`src/rtl/simple_proc_ctrl_if.sv`:
```
// Control-unit interface of the simple processor.
// master: controller side (simple_proc_ctrl); slave: datapath / switch side.
//   run, din          : start request and switch input (to controller)
//   tick, ir          : step state (one-hot T0..T3) and instruction register
//   ir_load, reg_in   : IR capture strobe, one-hot R0..R7 write enables
//   bus_sel           : bus source (0-7 Rk, 8 din, 9 G, 15 none)
//   a_in, g_in        : ALU operand A / result G latch strobes
//   addsub, done, busy: ALU op select, last tick, instruction in flight
interface simple_proc_ctrl_if;
  logic       run;
  logic [8:0] din;
  logic [3:0] tick;
  logic [8:0] ir;
  logic       ir_load;
  logic [7:0] reg_in;
  logic [3:0] bus_sel;
  logic       a_in;
  logic       g_in;
  logic       addsub;
  logic       done;
  logic       busy;

  modport master (
    input  run, din,
    output tick, ir, ir_load, reg_in, bus_sel, a_in, g_in, addsub, done, busy
  );

  modport slave (
    output run, din,
    input  tick, ir, ir_load, reg_in, bus_sel, a_in, g_in, addsub, done, busy
  );
endinterface

```
`src/rtl/simple_proc_ctrl.sv`:
```
// Control unit of the simple processor: instruction register plus one-hot
// tick FSM (T0..T3) decoding a 9-bit instruction {op[2:0], X[2:0], Y[2:0]}
// into datapath strobes.
//   clk     : processor clock
//   rst     : asynchronous active-high reset
//   ctrl_if : controller side of simple_proc_ctrl_if (run/din in, strobes out)
module simple_proc_ctrl (
  input  logic                       clk,
  input  logic                       rst,
  simple_proc_ctrl_if.master         ctrl_if
);

  localparam int unsigned TICK_W = 4;
  localparam int unsigned IR_W   = 9;
  localparam int unsigned REG_N  = 8;
  localparam int unsigned SEL_W  = 4;

  localparam logic [TICK_W-1:0] T0 = 4'b0001;
  localparam logic [TICK_W-1:0] T1 = 4'b0010;
  localparam logic [TICK_W-1:0] T2 = 4'b0100;
  localparam logic [TICK_W-1:0] T3 = 4'b1000;

  localparam logic [2:0] OP_MV  = 3'b000;
  localparam logic [2:0] OP_MVI = 3'b001;
  localparam logic [2:0] OP_ADD = 3'b010;
  localparam logic [2:0] OP_SUB = 3'b011;

  localparam logic [SEL_W-1:0] SEL_DIN  = 4'd8;
  localparam logic [SEL_W-1:0] SEL_G    = 4'd9;
  localparam logic [SEL_W-1:0] SEL_NONE = 4'd15;

  logic [TICK_W-1:0] tick_q, tick_d;
  logic [IR_W-1:0]   ir_q, ir_d;

  logic [2:0] op, rx, ry;
  logic       is_arith;

  assign op       = ir_q[8:6];
  assign rx       = ir_q[5:3];
  assign ry       = ir_q[2:0];
  assign is_arith = (op == OP_ADD) || (op == OP_SUB);

  // State register: tick and instruction register.
  always_ff @(posedge clk or posedge rst) begin
    if (rst) begin
      tick_q <= T0;
      ir_q   <= '0;
    end else begin
      tick_q <= tick_d;
      ir_q   <= ir_d;
    end
  end

  // Next-state: IR captured only in T0 with run; non-one-hot ticks recover to T0.
  always_comb begin
    tick_d = T0;
    ir_d   = ir_q;
    case (tick_q)
      T0: begin
        if (ctrl_if.run) begin
          ir_d   = ctrl_if.din;
          tick_d = T1;
        end
      end
      T1:      tick_d = is_arith ? T2 : T0;
      T2:      tick_d = T3;
      T3:      tick_d = T0;
      default: tick_d = T0;
    endcase
  end

  // Strobe decode from tick, ir and run.
  always_comb begin
    ctrl_if.ir_load = 1'b0;
    ctrl_if.reg_in  = '0;
    ctrl_if.bus_sel = SEL_NONE;
    ctrl_if.a_in    = 1'b0;
    ctrl_if.g_in    = 1'b0;
    ctrl_if.addsub  = 1'b0;
    ctrl_if.done    = 1'b0;
    ctrl_if.busy    = 1'b0;
    case (tick_q)
      T0: ctrl_if.ir_load = ctrl_if.run;
      T1: begin
        ctrl_if.busy = 1'b1;
        case (op)
          OP_MV: begin
            ctrl_if.bus_sel = {1'b0, ry};
            ctrl_if.reg_in  = REG_N'(1) << rx;
            ctrl_if.done    = 1'b1;
          end
          OP_MVI: begin
            ctrl_if.bus_sel = SEL_DIN;
            ctrl_if.reg_in  = REG_N'(1) << rx;
            ctrl_if.done    = 1'b1;
          end
          OP_ADD, OP_SUB: begin
            ctrl_if.bus_sel = {1'b0, rx};
            ctrl_if.a_in    = 1'b1;
          end
          default: ctrl_if.done = 1'b1;  // reserved opcodes retire as no-ops
        endcase
      end
      T2: begin
        ctrl_if.busy    = 1'b1;
        ctrl_if.bus_sel = {1'b0, ry};
        ctrl_if.g_in    = 1'b1;
        ctrl_if.addsub  = ir_q[6];
      end
      T3: begin
        ctrl_if.busy    = 1'b1;
        ctrl_if.bus_sel = SEL_G;
        ctrl_if.reg_in  = REG_N'(1) << rx;
        ctrl_if.done    = 1'b1;
      end
      default: ;
    endcase
  end

  assign ctrl_if.tick = tick_q;
  assign ctrl_if.ir   = ir_q;

endmodule

```
`src/flat_wrapper.sv`:
```
// flat-port wrapper written by rule: the top's interface ports become plain ports
module simple_proc_ctrl_flat 
  (clk, rst, ctrl_if_run, ctrl_if_din, ctrl_if_tick, ctrl_if_ir, ctrl_if_ir_load, ctrl_if_reg_in, ctrl_if_bus_sel, ctrl_if_a_in, ctrl_if_g_in, ctrl_if_addsub, ctrl_if_done, ctrl_if_busy);
  simple_proc_ctrl_if ctrl_if_i ();
  input  logic clk;
  input  logic rst;
  input wire logic [$bits(ctrl_if_i.run)-1:0] ctrl_if_run;
  input wire logic [$bits(ctrl_if_i.din)-1:0] ctrl_if_din;
  output wire logic [$bits(ctrl_if_i.tick)-1:0] ctrl_if_tick;
  output wire logic [$bits(ctrl_if_i.ir)-1:0] ctrl_if_ir;
  output wire logic [$bits(ctrl_if_i.ir_load)-1:0] ctrl_if_ir_load;
  output wire logic [$bits(ctrl_if_i.reg_in)-1:0] ctrl_if_reg_in;
  output wire logic [$bits(ctrl_if_i.bus_sel)-1:0] ctrl_if_bus_sel;
  output wire logic [$bits(ctrl_if_i.a_in)-1:0] ctrl_if_a_in;
  output wire logic [$bits(ctrl_if_i.g_in)-1:0] ctrl_if_g_in;
  output wire logic [$bits(ctrl_if_i.addsub)-1:0] ctrl_if_addsub;
  output wire logic [$bits(ctrl_if_i.done)-1:0] ctrl_if_done;
  output wire logic [$bits(ctrl_if_i.busy)-1:0] ctrl_if_busy;
  assign ctrl_if_i.run = ctrl_if_run;
  assign ctrl_if_i.din = ctrl_if_din;
  assign ctrl_if_tick = ctrl_if_i.tick;
  assign ctrl_if_ir = ctrl_if_i.ir;
  assign ctrl_if_ir_load = ctrl_if_i.ir_load;
  assign ctrl_if_reg_in = ctrl_if_i.reg_in;
  assign ctrl_if_bus_sel = ctrl_if_i.bus_sel;
  assign ctrl_if_a_in = ctrl_if_i.a_in;
  assign ctrl_if_g_in = ctrl_if_i.g_in;
  assign ctrl_if_addsub = ctrl_if_i.addsub;
  assign ctrl_if_done = ctrl_if_i.done;
  assign ctrl_if_busy = ctrl_if_i.busy;
  simple_proc_ctrl u_core (.clk(clk), .rst(rst), .ctrl_if(ctrl_if_i));
endmodule
```
`config.mk`:
```
export PLATFORM = ihp-sg13g2
export DESIGN_NAME = simple_proc_ctrl_flat
export DESIGN_NICKNAME = d
export VERILOG_FILES = /design/src/rtl/simple_proc_ctrl_if.sv /design/src/rtl/simple_proc_ctrl.sv /design/src/flat_wrapper.sv
export SDC_FILE = /design/constraint.sdc
export NUM_CORES = 1
export LEC_CHECK = 0
export BUFFER_PORTS_ARGS = -buffer_cell sg13g2_buf_4
export CAP_MARGIN = 30
export CORE_UTILIZATION = 30
export DETAILED_ROUTE_END_ITERATION = 7
export MAX_ROUTING_LAYER = Metal4
export PLACE_DENSITY_LB_ADDON = 0.25
export RECOVER_POWER = 25
export SYNTH_ARGS = -nofsm -noshare
export SYNTH_HDL_FRONTEND = slang
export SYNTH_SLANG_ARGS = --single-unit
export TNS_END_PERCENT = 10
```
`constraint.sdc`:
```
create_clock -name clk -period 1 [get_ports clk]
set_clock_uncertainty 0.15 [all_clocks]
set_input_delay 0.2 -clock clk [delete_from_list [all_inputs] [get_ports clk]]
set_output_delay 0.2 -clock clk [all_outputs]
set_load 0.01 [all_outputs]
```
# Word level (Yosys, flattened, before mapping)
# Cells that the tools add are included.
# totals
inputBits	12
register_bits	13
out_inout_bits	31
# classes
n_eq_ne	7
n_shift	1
muxes	15
reduce_logical	6
# op_table
op	count
$pmux W4 S3	3
$pmux W8 S2	1
$mux W8	1
$shl A1 B3 Y8 const A	1
$mux W1	7
$eq A3 B2 Y1 const B	2
$eq A4 B1 Y1 const B	1
$eq A4 B2 Y1 const B	1
$eq A4 B3 Y1 const B	1
$eq A4 B4 Y1 const B	1
$reduce_or A2 Y1	2
$eq A3 B1 Y1 const B	1
$logic_not A3 Y1	1
$mux W3	1
$reduce_or A3 Y1	1
$mux W2	1
$pmux W1 S2	1
$reduce_and A2 Y1	1
$logic_or A1 B1 Y1	1

# Logic depth before layout (Yosys ltp)
# Gate-level depths: netlist of run 1.
# depth
ltp_word	4
mapped_depth	6
depth_no_buf	4

# Worst setup path before layout of run 1
# OpenSTA, ideal clock, no wires.
# synth_path
path_type	flip-flop to output port
from	register u_core.ir_q[7] (netlist: u_core.ctrl_if.ir[7])
to	output ctrl_if_reg_in[3]
t_arrival_ns	0.791
path_stages_with_launch	5
path_buffers	0
setup_slack_ns	-0.141
cell_sequence	dfrbpq_1 -> or2_2 -> o21ai_1 -> nand2_1 -> nor3_1
# synth_between
elab_chain_cells	4
# synth_lines
item	line	rtl
from (decl)	simple_proc_ctrl.sv:33	logic [IR_W-1:0] ir_q, ir_d;
from (signal assigned)	simple_proc_ctrl.sv:50	ir_q <= ir_d;
$eq A3 B1 Y1 or $logic_not A3 Y1 (tied branches)	simple_proc_ctrl.sv:86	case (op)
$reduce_or A2 Y1 (no line) *	n/a	
$mux W8 *	n/a	
$pmux W8 S2 *	simple_proc_ctrl.sv:82	case (tick_q)
to (decl)	flat_wrapper.sv:12	output wire logic [$bits(ctrl_if_i.reg_in)-1:0] ctrl_if_reg_in;
# Every way passes the cells marked *; elsewhere a longest branch is shown, timed or not.

# Final worst setup path of run 1
# layout_path
from	register u_core.tick_q[1] (netlist: u_core.ctrl_if.tick[1])
to	output ctrl_if_reg_in[5]
# layout_between
elab_chain_cells	2
# layout_lines
item	line	rtl
from (decl)	simple_proc_ctrl.sv:32	logic [TICK_W-1:0] tick_q, tick_d;
from (signal assigned)	simple_proc_ctrl.sv:49	tick_q <= tick_d;
$eq A4 B4 Y1 or $eq A4 B2 Y1 (tied branches)	simple_proc_ctrl.sv:82	
$pmux W8 S2 *	simple_proc_ctrl.sv:82	
# Marks and branches as above.

==> metrics.yaml, run 1 <==
crit_type: "reg -> out"
yosys.area.top_type: "dfrbpq_1"
antenna_found_initial: 0
clock_latency_ps: 170
drv_cap: 0
leakage_nw: 138
cp_max_fo: 4
antenna_left: 0
hold_path_class: "in -> reg"
initial_core_util_pct: 31.5
synthMostInstantiatedCell: "dfrbpq_1"
final_area_sq_um: 2410
root_buffer: "buf_2"
fmax_ghz: 0.715
violations: "negative setup slack"
wl_per_cell_microns: 22.5
cts.clk_slew.worst_paths_ps: 70
synth_top_area_share_pct: 47.1
n_fill_cell: 241
core-area_sq_um: 4290
pin_count: 43
p_per_area_nw_per_um2: 1040
dp_hpwl_mm: 3.03
nets: 172
syn-num-nets: 93
max_stage_delay_ps: 220
synth_flop_cell: "dfrbpq_1"
ff2ff_setup_slack_ps: -110
syn2layout_area_growth_pct: 78.3
die_x_microns: 102
place_congestion: 0.614
post_synth.cell_area_avg_sq_um: 16.7
cts_buffers: 3
clock_sinks: 13
grtUsageTotal_pct: 6.72
routed_wl_mm: 3.57
yosys-top-cells-area: "dfrbpq_1, mux2_1, nor3_1"
hold_depth: 3
worstSetupEndpointType: "output pin"
layout-drive-gt1-share_pct: 53.5
rsz0062_at_grt: "true"
via_per_inst: 5.12
clockBufferDepth: 2
drv_fanout: 0
rr_startpoint: "u_core.ctrl_if.tick[1]"
remaining_drc_errors: 0
num_rows: 17
hold_end: "u_core.ctrl_if.ir[5]"
synth_cells: 81
status: "complete, but fails checks"
num_tap_cells: 0
grt_max_degree: 8
syn_area_sq_um: 1350
top_layer: "Metal4"
crit_chain: "buf_8 > nand2b_1 > o21ai_1 > nand3_1 > nor2_2 > buf_4"
numPortBuffers: 42
cp_slowest_cell: "dfrbpq_2"
grt_overflow: 0
cts_tree: "built"
arrival_ps: 1050
min_period_over_period_pct: 140
grt_pass1_wl_mm: 5.52
cp-start-kind: "register"
n_antenna_cell: 0
rr_endpoint: "u_core.ctrl_if.ir[6]"
drt_iter0_markers: 47
setup_viol: 29
placed_area_sq_um: 2240
multi_input_area_sq_um: 724
grt_pass1_vias: 891
ys_seq_area_share_pct: 47.1
r2r_cells: 6
wl_metal2_mm: 2.18
die_h_microns: 102
min_period_ps: 1400
yosysWarnings: 1
wl_metal3_mm: 1.37
hold_viol: 0
worstPathRequired_ps: 650
fp.dieArea_sq_um: 10400
synth.distinct_cells: 24
worst_pin_slew_ps: 199
synth-seq-cells: 13
drt-pass1-iter-count: 2
finalMaxSlewViolations: 0
fin_util_pct: 56.2
vias: 814
cts_hold_buf: 0
maxSlewHeadroom_pct: 92.1
area.sequential_sq_um: 648
metal4_length_microns: 23
setup_ws_ps: -399
worstHoldStart: "ctrl_if_din[5]"
ir_worst_vdd_uv: 6040
htreeDepth: 1
synth_common_cells: "dfrbpq_1, mux2_1, nand2_1"
-- stage by stage --
stage	std cells	power [mW]	worst slack (ps)	hold WS, ps	TNS (ps)
after floorplan	81	1.63	-93.7	146	-926
after global placement	152	2.21	-163	175	-2540
after detailed placement	152	2.24	-189	183	-3060
after CTS	156	2.42	-402	23.7	-6780
after global routing	159	2.66	-492	18.8	-9290
final	159	2.50	-399	29.7	-7050
-- critical path, delay by kind of cell (launching register included) --
kind / cells / cell delay (ps)
simple gates: 3 / 380
flops: 1 / 220
buf+inv: 2 / 180
compound gates: 1 / 100
-- how the worst max path moves through the flow --
stage	start	slack, ps	cells past startpoint	to
after global routing	u_core.ctrl_if.tick[1]	-490	6	ctrl_if_reg_in[5]
final	u_core.ctrl_if.tick[1]	-400	6	ctrl_if_reg_in[5]
after detailed placement	u_core.ctrl_if.ir[8]	-190	5	ctrl_if_reg_in[5]
after CTS	u_core.ctrl_if.ir[8]	-400	5	ctrl_if_reg_in[5]
after floorplan	u_core.ctrl_if.ir[7]	-90	4	ctrl_if_reg_in[5]
after global placement	u_core.ctrl_if.ir[8]	-160	5	ctrl_if_reg_in[5]
-- logic make-up (layout without fill, tap and decap cells) --
kind of cell	Yosys count	count (layout)	share of synthesized area (%)
AND/OR/NAND/NOR	43	43	30.9
buffers and inverters	7	85	4.70
AO/OA/AOI/OAI	11	11	7.92
multiplexers	7	7	9.40
flip-flops	13	13	47.1
-- area by class of cell --
type,instances,area share [%]
Clock buffer,3,1.13
Multi-Input combinational cell,61,30.0
Clock inverter,1,0.226
Timing Repair Buffer,77,40.7
Inverter,4,0.979
Sequential cell,13,26.9
-- placed cells by master, fill, tap and decap left out, types with 6 or more instances in the layout --
| cell | count |
|---|---|
| buf_1 | 21 |
| buf_2 | 10 |
| dfrbpq_2 | 6 |
| nor3_2 | 6 |
| buf_4 | 42 |
| o21ai_1 | 6 |
| nor2_2 | 6 |
| mux2_1 | 7 |
| nand2_1 | 7 |
| dfrbpq_1 | 7 |
| buf_8 | 6 |
-- sequential cells by signal, summed over array words and instances (netlist names) --
signal	flops
u_core.ctrl_if.ir	9
u_core.ctrl_if.tick	4
-- where the power goes --
group / internal (mW) / switching [mW] / total [mW]
registers: 0.997 / 0.118 / 1.11
logic: 0.726 / 0.495 / 1.22
clock network: 0.0634 / 0.103 / 0.167
total: 1.79 / 0.717 / 2.50
-- routing by layer --
metal	vias up	global-route usage, %
Metal2	361	14.1
Metal1	449	-
Metal5	-	-
Metal4	0	0
Metal3	4	6.27
-- repair_timing --
action / CTS / global route
setup buffers: 0 / 3
pin swaps: 4 / 7
gates resized for setup: 9 / 14
setup endpoints to repair: 32 / 37
(Power assumes the default switching activity.)
==> run 2: changes to the inputs <==
SKIP_LAST_GASP = 1   (was default)
==> run 2 against run 1 <==
Effect of this change:
- the run still ends with negative setup slack unresolved
- first-iteration DRC count up 32%
- critical path depth down 1
- final cell count down 0.63%
- via count down 1.5%
- critical path type unchanged
- largest cell class unchanged
- largest power group is now registers
- highest routed layer unchanged
==> metrics.yaml, run 2 (synthesized netlist as in run 1, its figures left out) <==
clock_sinks: 13
setup_viol: 32
hold_path_class: "in -> reg"
grt_pass1_wl_mm: 5.54
drv_cap: 0
grt_overflow: 0
vias: 802
cp_top_family: "simple AND/OR/NAND/NOR gates"
via_per_inst: 5.08
totalPowerFinal_mw: 2.37
worstHoldStart: "ctrl_if_din[5]"
fp.dieArea_sq_um: 10400
nets: 171
grt_pass1_vias: 896
initial_core_util_pct: 31.5
min_period_over_period_pct: 139
n_antenna_cell: 0
num_rows: 17
htreeDepth: 1
grt_max_degree: 8
hold_viol: 0
startpoint: "u_core.ctrl_if.ir[8]"
setup_ws_ps: -394
numPortBuffers: 42
cts.clk_slew.worst_paths_ps: 80
cp_slowest_cell: "dfrbpq_2"
crit_buf_inv: 1
antenna_left: 0
layout-drive-gt1-share_pct: 43.0
cts_buffers: 3
cp-start-kind: "register"
pin_count: 43
routed_wl_mm: 3.53
cp_max_fo: 3
die_h_microns: 102
largest_reg_flops: 9
worstSetupEndpointType: "output pin"
root_buffer: "buf_2"
rr_startpoint: "u_core.ctrl_if.tick[1]"
dp_slack_ps: -189
leakage_nw: 141
crit_chain: "or2_2 > o21ai_1 > nand3_1 > nor2_2 > buf_4"
dp_hpwl_mm: 3.03
syn2layout_area_growth_pct: 69.0
rsz0062_at_grt: "true"
finalMaxSlewViolations: 0
antenna_found_initial: 0
violations: "negative setup slack"
crit_type: "reg -> out"
die_x_microns: 102
num_tap_cells: 0
p_per_area_nw_per_um2: 1040
final_cell_mix: "buf_4, buf_1, dfrbpq_1"
drt_iter0_markers: 62
place_congestion: 0.614
n_fill_cell: 256
drv_fanout: 0
arrival_ps: 1040
clock_latency_ps: 170
status: "complete, but fails checks"
wl_per_cell_microns: 22.3
worstPathRequired_ps: 650
core-area_sq_um: 4290
cts_tree: "built"
worst_pin_slew_ps: 200
grtUsageTotal_pct: 6.75
clockBufferDepth: 2
maxSlewHeadroom_pct: 92.0
remaining_drc_errors: 0
placed_area_sq_um: 2240
fmax_ghz: 0.717
max_stage_delay_ps: 200
final_common_cell: "buf_4"
min_period_ps: 1390
drt-pass1-iter-count: 4
ir_worst_vdd_uv: 7080
final_area_sq_um: 2280
run 2: changes by cell type in the layout (fill, tap and decap cells not counted), moves of 2 or more:
cell,previous run,this run
and3_1,1,3
and3_2,2,0
buf_1,21,28
buf_2,10,7
buf_8,6,0
dfrbpq_1,7,9
dfrbpq_2,6,4
nor2_1,0,3
nor2_2,6,3
run 2: tightest hold or removal path, stage by stage:
cell     delay [ps]
buf_4            60
nand2_1          30
o21ai_1          40
run 2: through the flow:
step	setup TNS [ps]	std cells	utilization [%]	hold WS [ps]
after detailed placement	-3060	152	52.2	183
after global routing	-10510	158	53.3	19.6
after global placement	-2540	152	52.2	175
final	-7760	158	53.3	29.3
after floorplan	-926	81	-	146
after CTS	-7210	156	52.9	23.7
run 2: metal layers:
| metal | global-route usage (%) | vias up | wire [microns] |
|---|---|---|---|
| Metal3 | 6.30 | 4 | 1390 |
| Metal5 | - | - | 0 |
| Metal1 | - | 444 | - |
| Metal4 | 0 | 0 | 26 |
| Metal2 | 14.1 | 354 | 2110 |
run 2: where the power goes:
part / internal, mW / switching (mW)
registers: 0.992 / 0.116
logic: 0.631 / 0.468
clock network: 0.0634 / 0.104
run 2: worst paths after layout:
kind                                        end  slack [ps]  cells past startpoint
setup / recovery              ctrl_if_reg_in[5]        -390                      5
hold / removal             u_core.ctrl_if.ir[5]          30                      3
setup reg to reg           u_core.ctrl_if.ir[0]        -150                      6
hold reg to reg            u_core.ctrl_if.ir[0]         200                      1
max in group asynchronous  u_core.ctrl_if.ir[1]         230                      3
min in group asynchronous  u_core.ctrl_if.ir[8]         410                      3
run 2: final cells by class:
type | count | area, sq um | share of cell area, %
inverters | 4 | 21.8 | 0.953
clock buffers | 3 | 27.2 | 1.19
repair buffers | 76 | 878 | 38.4
clock inverters | 1 | 5.44 | 0.238
multi-input cells | 61 | 708 | 31.0
flip-flops and latches | 13 | 644 | 28.2
run 2: what timing repair did:
| item | in CTS | in global routing |
|---|---|---|
| endpoints found under the setup margin | 32 | 37 |
| setup buffers | 0 | 2 |
| gates cloned | 0 | 0 |
| pin swaps | 0 | 1 |
| gates resized for setup | 0 | 1 |
| hold endpoints to repair | 0 | 0 |
| hold buffers | 0 | 0 |
==> run 3: changes to the inputs <==
PLACE_DENSITY_LB_ADDON = 0.3   (was 0.25)
==> run 3 against run 2 <==
Effect of this change:
- the run still ends with negative setup slack unresolved
- final cell count up 3.2%
- non-clock buffer count is 5 higher
- clock-buffer cell count stayed put
- critical path depth is the same
- sequential cell count stayed put
- worst hold slack worse by 3.6 ps
- sequential power is essentially flat
==> metrics.yaml, run 3 (synthesized netlist as in run 1, its figures left out) <==
nets: 176
min_period_ps: 1430
vias: 805
hold_path_class: "in -> reg"
clock_sinks: 13
cts_buffers: 3
leakage_nw: 137
max_stage_delay_ps: 200
drv_fanout: 0
fin_util_pct: 55.1
die_x_microns: 102
p_per_area_nw_per_um2: 1020
htreeDepth: 1
rsz0062_at_grt: "true"
cp_top_family: "simple AND/OR/NAND/NOR gates"
drt_iter0_markers: 44
finalMaxSlewViolations: 0
syn2layout_area_growth_pct: 74.9
final_area_sq_um: 2360
cp_max_fo: 4
min_period_over_period_pct: 143
timing.hold.ws_ps: 25.7
wl_per_cell_microns: 21.9
final_common_cell: "buf_4"
cp-start-kind: "register"
cp_slowest_cell: "dfrbpq_2"
numPortBuffers: 42
setup_ws_ps: -427
die_h_microns: 102
grtUsageTotal_pct: 6.82
place_congestion: 0.684
via_per_inst: 4.94
totalPowerFinal_mw: 2.41
violations: "negative setup slack"
cts_tree: "built"
arrival_ps: 1080
setup_viol: 31
grt_pass1_vias: 834
worstPathRequired_ps: 650
worstSetupEndpointType: "output pin"
clockBufferDepth: 2
crit_type: "reg -> out"
pin_count: 43
largest_reg_flops: 9
ir_worst_vdd_uv: 8750
ff2ff_setup_slack_ps: -80
grt_pass1_wl_mm: 5.49
drt-pass1-iter-count: 4
cts.clk_slew.worst_paths_ps: 70
num_rows: 17
drv_cap: 0
antenna_left: 0
remaining_drc_errors: 0
final_cell_mix: "buf_4, buf_1, dfrbpq_1"
worst_pin_slew_ps: 222
num_tap_cells: 0
dp_hpwl_mm: 3.03
n_antenna_cell: 0
crit_chain: "or2_2 > o21ai_1 > nand2b_2 > nor3_2 > buf_4"
grt_overflow: 0
antenna_found_initial: 0
maxSlewHeadroom_pct: 91.2
initial_core_util_pct: 31.5
root_buffer: "buf_2"
fmax_ghz: 0.701
placed_area_sq_um: 2280
hold_viol: 0
fp.dieArea_sq_um: 10400
status: "complete, but fails checks"
grt_max_degree: 9
layout-drive-gt1-share_pct: 43.6
routed_wl_mm: 3.58
crit_buf_inv: 1
core-area_sq_um: 4290
clock_latency_ps: 170
-- run 3: timing repair --
action                                  in CTS  in global routing
endpoints found under the setup margin      32                 34
hold endpoints to repair                     0                  0
setup buffers                                3                  2
pin swaps                                    1                  2
hold buffers                                 0                  0
resized for setup                            1                  5
-- run 3: routing by layer --
layer	vias up	routed length (microns)	global-route usage, %
Metal3	4	1340	6.34
Metal4	0	10	0
Metal5	-	0	-
Metal2	348	2230	14.3
Metal1	453	-	-
-- run 3: report_power, final --
part	switching (mW)	internal [mW]
sequential	0.119	0.992
combinational	0.481	0.656
clock	0.102	0.0633
-- run 3: worst paths after layout --
check,from,end,depth (start not counted)
setup / recovery,u_core.ctrl_if.ir[8],ctrl_if_reg_in[2],5
hold / removal,ctrl_if_din[5],u_core.ctrl_if.ir[5],3
setup reg to reg,u_core.ctrl_if.tick[3],u_core.ctrl_if.ir[4],5
hold reg to reg,u_core.ctrl_if.ir[0],u_core.ctrl_if.ir[0],1
max in group asynchronous,rst,u_core.ctrl_if.ir[2],3
min in group asynchronous,rst,u_core.ctrl_if.ir[6],2
-- run 3: per-stage QoR --
step	instances	setup slack [ps]	TNS, ps
floorplan	81	-93.7	-926
global placement	154	-168	-2350
detailed placement	154	-228	-2870
CTS	161	-424	-7060
global route	163	-494	-9290
finish	163	-427	-6910
-- run 3: worst register-to-register path: cells and delay by family (launching register included) --
| family | cells | stage delay, ps |
|---|---|---|
| flops | 1 | 210 |
| buf+inv | 2 | 210 |
| mux | 1 | 170 |
| simple gates | 2 | 240 |
-- run 3: cell type report --
cell class	instances	area [sq um]
clock buffer	3	27.2
clock inverter	1	5.44
timing repair buffer	81	954
multi-input combinational	61	711
inverter	4	21.8
fill	259	1920
sequential	13	644
